`config.mk`:
```
export PLATFORM = asap7
export DESIGN_NAME = left_shift_sequential_flat
export DESIGN_NICKNAME = d
export VERILOG_FILES = /design/src/rtl/left_shift_sequential_if.sv /design/src/rtl/left_shift_sequential.sv /design/src/flat_wrapper.sv
export SDC_FILE = /design/constraint.sdc
export NUM_CORES = 1
export LEC_CHECK = 0
export BUFFER_PORTS_ARGS = -buffer_cell BUFx4_ASAP7_75t_R
export CAP_MARGIN = 20
export CORE_MARGIN = 1.2
export CORE_UTILIZATION = 50
export CORNER = TC
export CTS_CLUSTER_SIZE = 24
export DETAILED_ROUTE_END_ITERATION = 16
export MAX_ROUTING_LAYER = M5
export PLACE_DENSITY = 0.8
export SYNTH_ARGS = -nofsm -noshare
export SYNTH_HDL_FRONTEND = slang
export SYNTH_SLANG_ARGS = --single-unit
```
`constraint.sdc`:
```
# times in ps, capacitances in fF
create_clock -name clk -period 232 [get_ports clk]
set_input_delay 23.2 -clock clk [delete_from_list [all_inputs] [get_ports clk]]
set_output_delay 23.2 -clock clk [all_outputs]
set_load 1 [all_outputs]
```
`src/rtl/left_shift_sequential_if.sv`:
```
// Handshake and data bundle for the multi-cycle left shifter.
// The master issues start/in/shift and observes the result; the slave is the shifter itself.
`timescale 1ns/1ps
interface left_shift_sequential_if #(
  parameter int WIDTH = 16,
  parameter int SHW   = 4
);
  // start is a request sampled on rising clk; it is taken only when the shifter
  // is idle or in its done cycle, and done is the one-cycle "result valid" reply.
  logic             start;
  logic [WIDTH-1:0] in;
  logic [SHW-1:0]   shift;
  logic [WIDTH-1:0] out;
  logic             cout;
  logic             busy;
  logic             done;

  modport master (
    output start, in, shift,
    input  out, cout, busy, done
  );

  modport slave (
    input  start, in, shift,
    output out, cout, busy, done
  );
endinterface

```
`src/rtl/left_shift_sequential.sv`:
```
// Multi-cycle logical left shifter: one bit position per clock, zero fill,
// last bit out of the MSB reported on cout, start/done handshake.
`timescale 1ns/1ps
module left_shift_sequential #(
  parameter int WIDTH = 16,
  parameter int SHW   = 4
) (
  input  logic                clk,
  input  logic                rst_n,
  left_shift_sequential_if.slave bus,
  output logic [1:0]          dbg_state
);

  typedef enum logic [1:0] {
    IDLE  = 2'd0,
    SHIFT = 2'd1,
    DONE  = 2'd2
  } state_t;

  state_t         state;
  logic [SHW-1:0] cnt;

  assign dbg_state = state;

  // busy/done are registered alongside state so they never see start combinationally.
  always_ff @(posedge clk or negedge rst_n) begin
    if (!rst_n) begin
      state    <= IDLE;
      cnt      <= '0;
      bus.out  <= '0;
      bus.cout <= 1'b0;
      bus.busy <= 1'b0;
      bus.done <= 1'b0;
    end else begin
      case (state)
        IDLE, DONE: begin
          if (bus.start) begin
            bus.out  <= bus.in;
            cnt      <= bus.shift;
            bus.cout <= 1'b0;
            if (bus.shift == '0) begin
              state    <= DONE;
              bus.busy <= 1'b0;
              bus.done <= 1'b1;
            end else begin
              state    <= SHIFT;
              bus.busy <= 1'b1;
              bus.done <= 1'b0;
            end
          end else begin
            state    <= IDLE;
            bus.busy <= 1'b0;
            bus.done <= 1'b0;
          end
        end
        SHIFT: begin
          bus.cout <= bus.out[WIDTH-1];
          bus.out  <= {bus.out[WIDTH-2:0], 1'b0};
          cnt      <= cnt - SHW'(1);
          if (cnt == SHW'(1)) begin
            state    <= DONE;
            bus.busy <= 1'b0;
            bus.done <= 1'b1;
          end
        end
        default: begin
          state    <= IDLE;
          bus.busy <= 1'b0;
          bus.done <= 1'b0;
        end
      endcase
    end
  end

endmodule

```
`src/flat_wrapper.sv`:
```
// flat-port wrapper written by rule: the top's interface ports become plain ports
module left_shift_sequential_flat 
#(
  parameter int WIDTH = 16,
  parameter int SHW   = 4
)
  (clk, rst_n, dbg_state, bus_start, bus_in, bus_shift, bus_out, bus_cout, bus_busy, bus_done);
  left_shift_sequential_if #(.WIDTH(WIDTH), .SHW(SHW)) bus_i ();
  input  logic clk;
  input  logic rst_n;
  output logic [1:0] dbg_state;
  input wire logic [$bits(bus_i.start)-1:0] bus_start;
  input wire logic [$bits(bus_i.in)-1:0] bus_in;
  input wire logic [$bits(bus_i.shift)-1:0] bus_shift;
  output wire logic [$bits(bus_i.out)-1:0] bus_out;
  output wire logic [$bits(bus_i.cout)-1:0] bus_cout;
  output wire logic [$bits(bus_i.busy)-1:0] bus_busy;
  output wire logic [$bits(bus_i.done)-1:0] bus_done;
  assign bus_i.start = bus_start;
  assign bus_i.in = bus_in;
  assign bus_i.shift = bus_shift;
  assign bus_out = bus_i.out;
  assign bus_cout = bus_i.cout;
  assign bus_busy = bus_i.busy;
  assign bus_done = bus_i.done;
  left_shift_sequential #(.WIDTH(WIDTH), .SHW(SHW)) u_core (.clk(clk), .rst_n(rst_n), .bus(bus_i), .dbg_state(dbg_state));
endmodule
```
==> metrics, run 1 <==
area of placed instances 22.6 µm²; DR iter-0 viols 42; post-synthesis sequential area ratio 0.530; Finish-stage setup viols 0; Synth Flop Type DFFASRHQNx1; post-synth top area share 0.530; Fin. Hold Viols 0; RePlAce Congestion about 0.50; synth cell count leaders DFFASRHQNx1, INVx1, AO32x1; worst slew pin tran around 99 ps; proportion of layout cells with a drive suffix above 1 0.384; DRC Markers 0; Post-DRT Antenna Nets 0; reg2reg end u_core.bus.out[11]; Root Driver BUFx2; FF+latch count, synth 23; Die H slightly above 8 µm; TritonCTS buffer count 3; Layout area overhead 45.3%; worst reg2reg path depth 5; CP startpoint u_core.bus.busy; fin. max-slew vios 0; CP endpoint bus_busy; count leader, synth DFFASRHQNx1; placed wire-length estimate 293 µm; Worst-Skew Late Latency slightly above 50 ps; register-to-register setup slack 11 ps; gr ovfl total 0; DR vias between 1k and 1.5k; Bufs on Longest Clock Path 2; critical path endpoint category output port; mapped cell area 16.5 µm²; crit start category flop; TritonCTS Sinks 23; die area between 60 and 70 µm²; Pint approximately 470 µW; HP Start bus_start; RSZ-0062 raised after global routing false; Critical R2R Launch u_core.bus.busy; max cap viols 0; core area slightly above 30 µm²; number of global-route vias before repair 1,326; setup tns final 0 ps; post-synthesis cell count 110; Synth area leaders DFFASRHQNx1, AO32x1, AO21x1; critical path class flop to output port; io pins 44; Layout Nets 209; relative slew slack 0.691; # diodes 0; Global Route Usage Sum 0.0956; logic gate share of total power 0.590; status finished clean; H-tree depth 1; PwrDens 30,200 nW/µm²; Via density between 6 and 7; leakage power roughly 17 nW; largest net degree at the start of global routing 24; Design Area, Final 23.9 µm²; Sw Pwr 254 µW; clk_skew 5.58 ps; fmax 4490 MHz; synth unique cells 23; share of flip-flops with an asynchronous set or reset 1.00; switch share 0.351; clock-pin slew on the worst setup and hold paths 37 ps; chip width 8.14 µm; worst hold stages 2; Req. time, crit path around 210 ps; VDD IR max around 17,000 µV; TritonCTS clock tree built; Worst Hold Class input port to flop; Final period util 0.961; Critical Path AT 200 ps; effective utilization at floorplan 0.538; Synth area leader DFFASRHQNx1; Core Rows 20; Synth Warn # 1; DRT Pass-1 Iters 2; Final min period between 200 and 250 ps; drt wl/cell between 1.5 and 2 µm; crit path max fanout 6; count of input and output buffers 43; WL final a little over 400 µm; clock group share of total power 0.093; register share of total power 0.317; fillers 163; syn avg cell area between 0.1 and 0.15 µm²; first-pass GRT wire length around 650 µm
-- state kept, by name, summed over array words and instances (netlist names) --
signal,cells
u_core.bus.out,16
u_core.bus.cout,1
u_core.bus.busy,1
u_core.bus.done,1
u_core.cnt,4
-- critical path: stages (launching register included) --
cell         delay, ps
DFFASRHQNx1         69
BUFx3               27
INVx3               11
BUFx6f              19
BUFx4               24
-- kinds of logic after synthesis --
family                 count (synthesis)  share of synthesized area
XOR/XNOR                               1                    0.00974
flip-flops                            23                      0.530
AND/OR/NAND/NOR                        9                     0.0540
buffers and inverters                 33                      0.120
AO/OA/AOI/OAI                         43                      0.284
other                                  1                    0.00266
-- layout make-up --
class                           instances  area, µm²  share of cell area
Inverter                               24       1.12              0.0470
Timing Repair Buffer                   58       5.74               0.240
Clock buffer                            4      0.423              0.0177
Multi-Input combinational cell         53       5.73               0.240
Tap cell                               40       1.17              0.0488
Sequential cell                        23       8.72               0.365
Tie cell                               23       1.01              0.0421
-- worst min path at each step --
stage | endpoint
global route | u_core.cnt[1]
floorplan | u_core.bus.busy
CTS | u_core.bus.done
detailed placement | u_core.cnt[2]
global placement | u_core.cnt[3]
finish | u_core.bus.done
-- power groups by stage --
stage / combinational [mW] / sequential, mW / clock [mW]
floorplan: 0.283 / 0.227 / 0
global placement: 0.387 / 0.235 / 0
detailed placement: 0.393 / 0.237 / 0
CTS: 0.406 / 0.229 / 0.0678
global route: 0.446 / 0.233 / 0.0710
finish: 0.426 / 0.229 / 0.0670
-- placed cells by master, fill, tap and decap left out, drive strengths merged --
master / count
DFFASRHQN: 23
OR3: 1
INV: 24
BUF: 62
AND2: 3
OAI22: 2
NAND2: 2
TIEHI: 23
OR4: 1
AND4: 2
XNOR2: 1
AO222: 1
OA21: 1
AOI211: 1
AO32: 20
AOI21: 1
AO21: 17
-- what timing repair did --
item                                    in CTS  in global routing
cloned                                       0                  1
setup buffers                                1                  3
endpoints found under the hold margin       25                  0
hold buffers                                 4                  0
endpoints found under the setup margin       2                  2
resized for setup                            2                  1
-- per-layer routing --
| layer | track usage | vias to the layer above | wire length, µm |
|---|---|---|---|
| M7 | - | - | 0 |
| M2 | 0.159 | 745 | 134 |
| M4 | 0.0201 | 29 | 47 |
| M5 | 0.0319 | 0 | 25 |
| M6 | - | 0 | 0 |
| M1 | - | 518 | - |
| M3 | 0.148 | 134 | 196 |
-- per-stage QoR --
step / std cells / total power, mW / util / setup slack (ps) / hold slack (ps)
2_1_floorplan: 132 / 0.510 / - / 28.4 / 2.04
3_3_place_gp: 212 / 0.622 / 0.740 / 21.4 / 34.9
3_5_place_dp: 212 / 0.630 / 0.740 / 14.0 / 35.0
4_1_cts: 221 / 0.703 / 0.768 / 1.30 / 4.63
5_1_grt: 225 / 0.751 / 0.781 / 2.66 / 2.52
6_report: 225 / 0.722 / 0.781 / 9.06 / 4.81
Note: power is estimated with default switching activity, not from simulation.
==> run 2, diff against run 1 <==
Settings changed: CORE_UTILIZATION 50 to 45, PLACE_DENSITY 0.8 to 0.76.
Clock period 232 ps to 200 ps, I/O delays scaled along.
==> run 2 against run 1 <==
Routed wire length increased by 3.0%. Highest routed layer unchanged. Total power increased by 25%. Clock power increased by 16%. The flow now finishes with violations (setup timing). Critical path depth unchanged. Worst hold slack improved by 0.84 ps. First-iteration DRC count decreased by 48%. Die area increased by 7.8%. Combinational power increased by 32%. Largest power group unchanged. Sequential power increased by 15%.
==> metrics, run 2 (same netlist as run 1, synthesis figures left out) <==
H-tree depth 1 (unchanged); DRC Markers 0 (unchanged); clock group share of total power 0.086 (-0.007); Layout area overhead 53.0%; crit start category flop; WHS 5.65 ps (+0.839 ps); Final period util 1.04; most frequent cells in the layout BUFx4, DFFASRHQNx1, TIEHIx1; Layout Nets 218 (+4.3%); Top reg by flops u_core.bus.out; RePlAce Congestion 0.551 (+11%); io pins 44 (unchanged); worst hold stages 2 (unchanged); RSZ-0062 raised after global routing true; Die H 8.45 µm (+3.8%); chip width 8.45 µm (+3.8%); effective utilization at floorplan 0.484 (-0.0533); critical path class flop to output port; DR vias 1,519 (+6.5%); worst slew pin tran 101 ps (+2.10 ps); Root Driver BUFx2; core area 34.0 µm² (+11%); WL final 415 µm (+3.0%); DRT Pass-1 Iters 3 (+1); top cell family by delay on the critical path buffers and inverters; register share of total power 0.292 (-0.025); HP Start bus_start; number of global-route vias before repair 1,413 (+6.6%); register-to-register setup slack -6 ps (-17 ps); failing checks setup timing; Final min period around 210 ps; max cap viols 0 (unchanged); GR peak layer M2; Post-DRT Antenna Nets 0 (unchanged); CP peak stage delay 68 ps (about the same); relative slew slack 0.684 (-0.00657); Design Area, Final 25.2 µm² (+5.3%); worst reg2reg path depth 6 (+1); M3 Use GR 0.146 (-0.00171); reg2reg end u_core.bus.out[15]; switch share 0.344 (-0.00684); WHS Endpoint u_core.bus.done; logic gate share of total power 0.622 (+0.032); CP most frequent cell BUFx6f; final worst slack -7.90 ps (-17.0 ps); TritonCTS buffer count 3 (unchanged); Req. time, crit path 180 ps (-29 ps); Critical Path AT 188 ps (-12 ps); count of input and output buffers 43 (unchanged); PwrDens 35,800 nW/µm² (+19%); TritonCTS clock tree built; drt wl/cell 1.76 µm (-1.8%); proportion of layout cells with a drive suffix above 1 0.412 (+0.0286); Critical R2R Launch u_core.bus.busy; Worst-Skew Late Latency 49 ps (about the same); status complete, but fails checks; GR Util M4 0.0197 (-0.000456); fin. max-slew vios 0 (unchanged); most common cell after layout, fill and taps aside BUFx4; Core Rows 21 (+5.0%); Fin. Hold Viols 0 (unchanged); Reg area 8.72 µm² (unchanged); pre-CTS WS -12.0 ps (-26.0 ps); flip-flop count of the largest register after layout 16 (unchanged); placed wire-length estimate 289 µm (-1.1%); Global Route Usage Sum 0.0914 (-0.00415); GR Util M2 0.150 (-0.00945); fmax 4810 MHz; Via density 6.44 (+1.6%); TritonCTS Sinks 23 (unchanged); Worst Hold Class input port to flop; largest registers u_core.bus.out (16), u_core.cnt (4); slowest cell on the critical path DFFASRHQNx1; first-pass GRT wire length 637 µm (-1.5%); clock-pin slew on the worst setup and hold paths 38 ps (about the same); leakage power 18.3 nW (+10%); Pint 591 µW (+26%); largest net degree at the start of global routing 24 (unchanged); Bufs and invs on worst path 4 (unchanged); Finish-stage setup viols 18 (+18); area of the multi-input gates 6.09 µm² (+6.4%); crit path max fanout 5 (-1); critical path endpoint category output port; fillers 168 (+3.1%); Final Util 0.741 (-0.0401); VDD IR max 10,100 µV (-41%); die area 71.4 µm² (+7.8%); Sw Pwr 311 µW (+22%); clk_skew 4.79 ps (-0.782 ps); # diodes 0 (unchanged); DR iter-0 viols 22 (-48%); crit-path cells BUFx3 > INVx3 > BUFx6f > BUFx6f; Bufs on Longest Clock Path 2 (unchanged); area of placed instances 22.9 µm² (+1.3%); gr ovfl total 0 (unchanged)
[run 2: cell types whose count changed in the layout (fill, tap and decap cells not counted)]
| cell | before | now |
|---|---|---|
| BUFx3 | 8 | 12 |
| AND2x4 | 0 | 3 |
| AND2x2 | 3 | 1 |
| OA21x2 | 1 | 2 |
| BUFx6f | 2 | 6 |
| BUFx4f | 0 | 1 |
| BUFx4 | 43 | 41 |
[run 2: cell type report]
class / instances / area share
multi-input combinational: 55 / 0.242
clock buffer: 4 / 0.0168
timing repair buffer: 65 / 0.262
tap: 42 / 0.0486
sequential: 23 / 0.346
tie: 23 / 0.0400
inverter: 24 / 0.0446
[run 2: power by group through the flow]
stage	Combinational (mW)	Sequential, mW	Clock, mW
5_1_grt	0.586	0.266	0.0830
2_1_floorplan	0.330	0.264	0
6_report	0.561	0.263	0.0777
3_3_place_gp	0.464	0.269	0
3_5_place_dp	0.470	0.270	0
4_1_cts	0.534	0.262	0.0786
[run 2: repair_timing]
action	4_1_cts	5_1_grt
gates resized for setup	10	3
pin swaps	0	4
endpoints found under the setup margin	20	20
hold endpoints to repair	25	1
setup buffers	7	2
gates cloned	1	1
hold buffers	4	1
[run 2: per-layer routing]
layer,part of all wire,wire [µm]
M2,0.33,135
M3,0.50,209
M4,0.12,49
M5,0.048,20
M6,0,0
M7,0,0
[run 2: worst max path at each step]
stage | cells past startpoint | to | from
4_1_cts | 4 | bus_busy | u_core.bus.busy
5_1_grt | 4 | dbg_state[0] | u_core.bus.busy
6_report | 4 | bus_busy | u_core.bus.busy
3_3_place_gp | 4 | u_core.bus.out[12] | u_core.bus.busy
2_1_floorplan | 6 | u_core.cnt[1] | u_core.bus.done
3_5_place_dp | 4 | u_core.bus.out[12] | u_core.bus.busy
[run 2: worst reg2reg max path, stage delays in order, from the launching register on]
cell         delay, ps
DFFASRHQNx1         68
BUFx3               26
INVx3                9
BUFx6f              19
BUFx4f              25
AO32x1              27
AO21x1              17
[run 2: metrics by stage]
step / TNS, ps / instances / power, mW
2_1_floorplan: 0 / 132 / 0.593
3_3_place_gp: -135 / 216 / 0.733
3_5_place_dp: -179 / 216 / 0.740
4_1_cts: -14.6 / 232 / 0.875
5_1_grt: -192 / 236 / 0.935
6_report: -69.9 / 236 / 0.902
==> run 3, diff against run 2 <==
Settings changed: CORE_UTILIZATION 45 to 54, HOLD_SLACK_MARGIN from default to 8.0, PLACE_DENSITY 0.76 to 0.85.
Clock period 200 ps to 260 ps, I/O delays scaled along.
==> run 3 against run 2 <==
The flow now finishes without violations. Final area shrank 7.2%. Global-route usage up 1.2 points. Total power is 32% lower. Non-clock buffer count shrank 10. Utilization grew 9.4 points. Routed wire length down 5.3%. Sequential share of layout area increased by 2.7 points. Register-to-register slack improved by 38 ps. Die area fell by 12%. Clock power decreased by 40%. Sequential power down 22%. Critical endpoint unchanged.
==> metrics, run 3 (same netlist as run 1, synthesis figures left out) <==
register-to-register setup slack 33 ps (+38 ps); flip-flop count of the largest register after layout 16 (unchanged); placed instance count 208 (-3.7%); core area 28.0 µm² (-18%); Final period util 0.959; area of placed instances 22.4 µm² (-2.3%); Top reg by flops u_core.bus.out; routed wire length on M3 192 µm (-8.1%); crit start category flop; Post-DRT Antenna Nets 0 (unchanged); Critical R2R Launch u_core.bus.busy; io pins 44 (unchanged); # diodes 0 (unchanged); setup tns final 0 ps (+69.9 ps); relative slew slack 0.688 (+0.00422); effective utilization at floorplan 0.588 (+0.104); gr ovfl total 0 (unchanged); Tot Pwr 612 µW (-32%); first-pass GRT wire length 621 µm (-2.5%); worst reg2reg path depth 5 (-1); Critical Path AT 223 ps (+35 ps); Design Area, Final 23.4 µm² (-7.2%); RePlAce Congestion 0.534 (-3.1%); HP Start bus_in[1]; DR iter-0 viols 117 (+430%); Worst-Skew Late Latency 48 ps (about the same); DR vias 1,430 (-5.9%); placed wire-length estimate 294 µm (+1.7%); WHS Endpoint u_core.bus.out[1]; critical path class flop to output port; DRC Markers 0 (unchanged); most common cell after layout, fill and taps aside BUFx4; RSZ-0062 raised after global routing false; critical path endpoint category output port; Finish-stage setup viols 0 (-18); count of input and output buffers 43 (unchanged); Fin. Hold Viols 0 (unchanged); clk_skew 4.26 ps (-0.530 ps); status finished clean; worst hold stages 3 (+1); final non-filler cell total 220 (-6.8%); Bufs on Longest Clock Path 2 (unchanged); proportion of layout cells with a drive suffix above 1 0.374 (-0.0387); Root Driver BUFx2; Core Rows 19 (-9.5%); reg2reg end u_core.bus.out[10]; most frequent cells in the layout BUFx4, DFFASRHQNx1, TIEHIx1; crit path max fanout 18 (+13); TritonCTS Sinks 23 (unchanged); Layout Nets 206 (-5.5%); Via density 6.50 (+0.99%); clock-pin slew on the worst setup and hold paths 40 ps (+2 ps); DRT Pass-1 Iters 4 (+1); TritonCTS clock tree built; Global Route Usage Sum 0.104 (+0.0123); fin. max-slew vios 0 (unchanged); leakage power 15.8 nW (-14%); number of global-route vias before repair 1,349 (-4.5%); PwrDens 26,200 nW/µm² (-27%); Layout area overhead 42.0%; Req. time, crit path 234 ps (+54 ps); die area 62.7 µm² (-12%); fmax about 4000 MHz; WL final 393 µm (-5.3%); Final min period approximately 250 ps; chip width 7.92 µm (-6.2%); Die H 7.92 µm (-6.2%); worst slew pin tran 99.7 ps (-1.35 ps); largest registers u_core.bus.out (16), u_core.cnt (4); TritonCTS buffer count 3 (unchanged); M4 wire length 51 µm (+4.1%); max cap viols 0 (unchanged); WL M2 122 µm (-9.6%); Worst Hold Class input port to flop; VDD IR max 13,100 µV (+29%); fillers 127 (-24%); drt wl/cell 1.79 µm (+1.6%); Final Util 0.835 (+0.0944); H-tree depth 1 (unchanged); largest net degree at the start of global routing 24 (unchanged)
-- run 3: changes by cell type in the layout (fill, tap and decap cells not counted) --
cell / change
OA21x2: -1
BUFx2: +2
BUFx6f: -5
INVx3: -1
AND2x2: +2
BUFx3: -7
AND2x4: -3
BUFx4: +2
BUFx4f: -1
INVx2: +1
BUFx10: -1
-- run 3: through the flow --
step / setup WS (ps) / hold WS [ps]
6_report: 10.8 / 13.4
5_1_grt: 3.45 / 11.8
4_1_cts: 0.321 / 12.6
3_5_place_dp: 43.7 / 37.9
3_3_place_gp: 46.4 / 37.6
2_1_floorplan: 56.4 / 4.84
-- run 3: worst max-delay path: stages, from the launching register on --
cell and delay, ps:
DFFASRHQNx1 76, BUFx3 31, INVx2 13, BUFx6f 24, BUFx4 28
-- run 3: worst max path at each step --
stage | depth (start not counted) | start | slack (ps) | endpoint
6_report | 4 | u_core.bus.busy | 11 | bus_busy
5_1_grt | 4 | u_core.bus.busy | 3 | dbg_state[0]
4_1_cts | 4 | u_core.bus.busy | 0.3 | dbg_state[0]
3_5_place_dp | 4 | u_core.bus.busy | 44 | u_core.cnt[3]
3_3_place_gp | 4 | u_core.bus.busy | 46 | u_core.cnt[3]
2_1_floorplan | 6 | u_core.bus.busy | 56 | u_core.cnt[2]
-- run 3: timing repair --
action,CTS,global route
setup buffers,0,2
endpoints found under the hold margin,27,0
hold buffers,6,0
setup endpoints to repair,0,2
gates resized for setup,0,2
-- run 3: metal layers --
metal / GRT usage / share of wire / up-vias
M1: - / - / 512
M5: 0.0329 / 0.066 / 0
M4: 0.0239 / 0.13 / 27
M2: 0.169 / 0.31 / 746
M7: - / 0 / -
M3: 0.163 / 0.49 / 145
M6: - / 0 / 0
-- run 3: where the power goes --
group	leakage [nW]	internal, mW	switching (mW)
clock network	0.273	0.0158	0.0310
logic	11.6	0.198	0.162
registers	3.93	0.177	0.0285
-- run 3: layout make-up --
| cell class | instances | area, µm² | share of cell area |
|---|---|---|---|
| sequential | 23 | 8.72 | 0.373 |
| tie | 23 | 1.01 | 0.0430 |
| timing repair buffer | 55 | 5.41 | 0.231 |
| inverter | 24 | 1.11 | 0.0474 |
| clock buffer | 4 | 0.292 | 0.0125 |
| multi-input combinational | 53 | 5.73 | 0.245 |
| tap | 38 | 1.11 | 0.0474 |
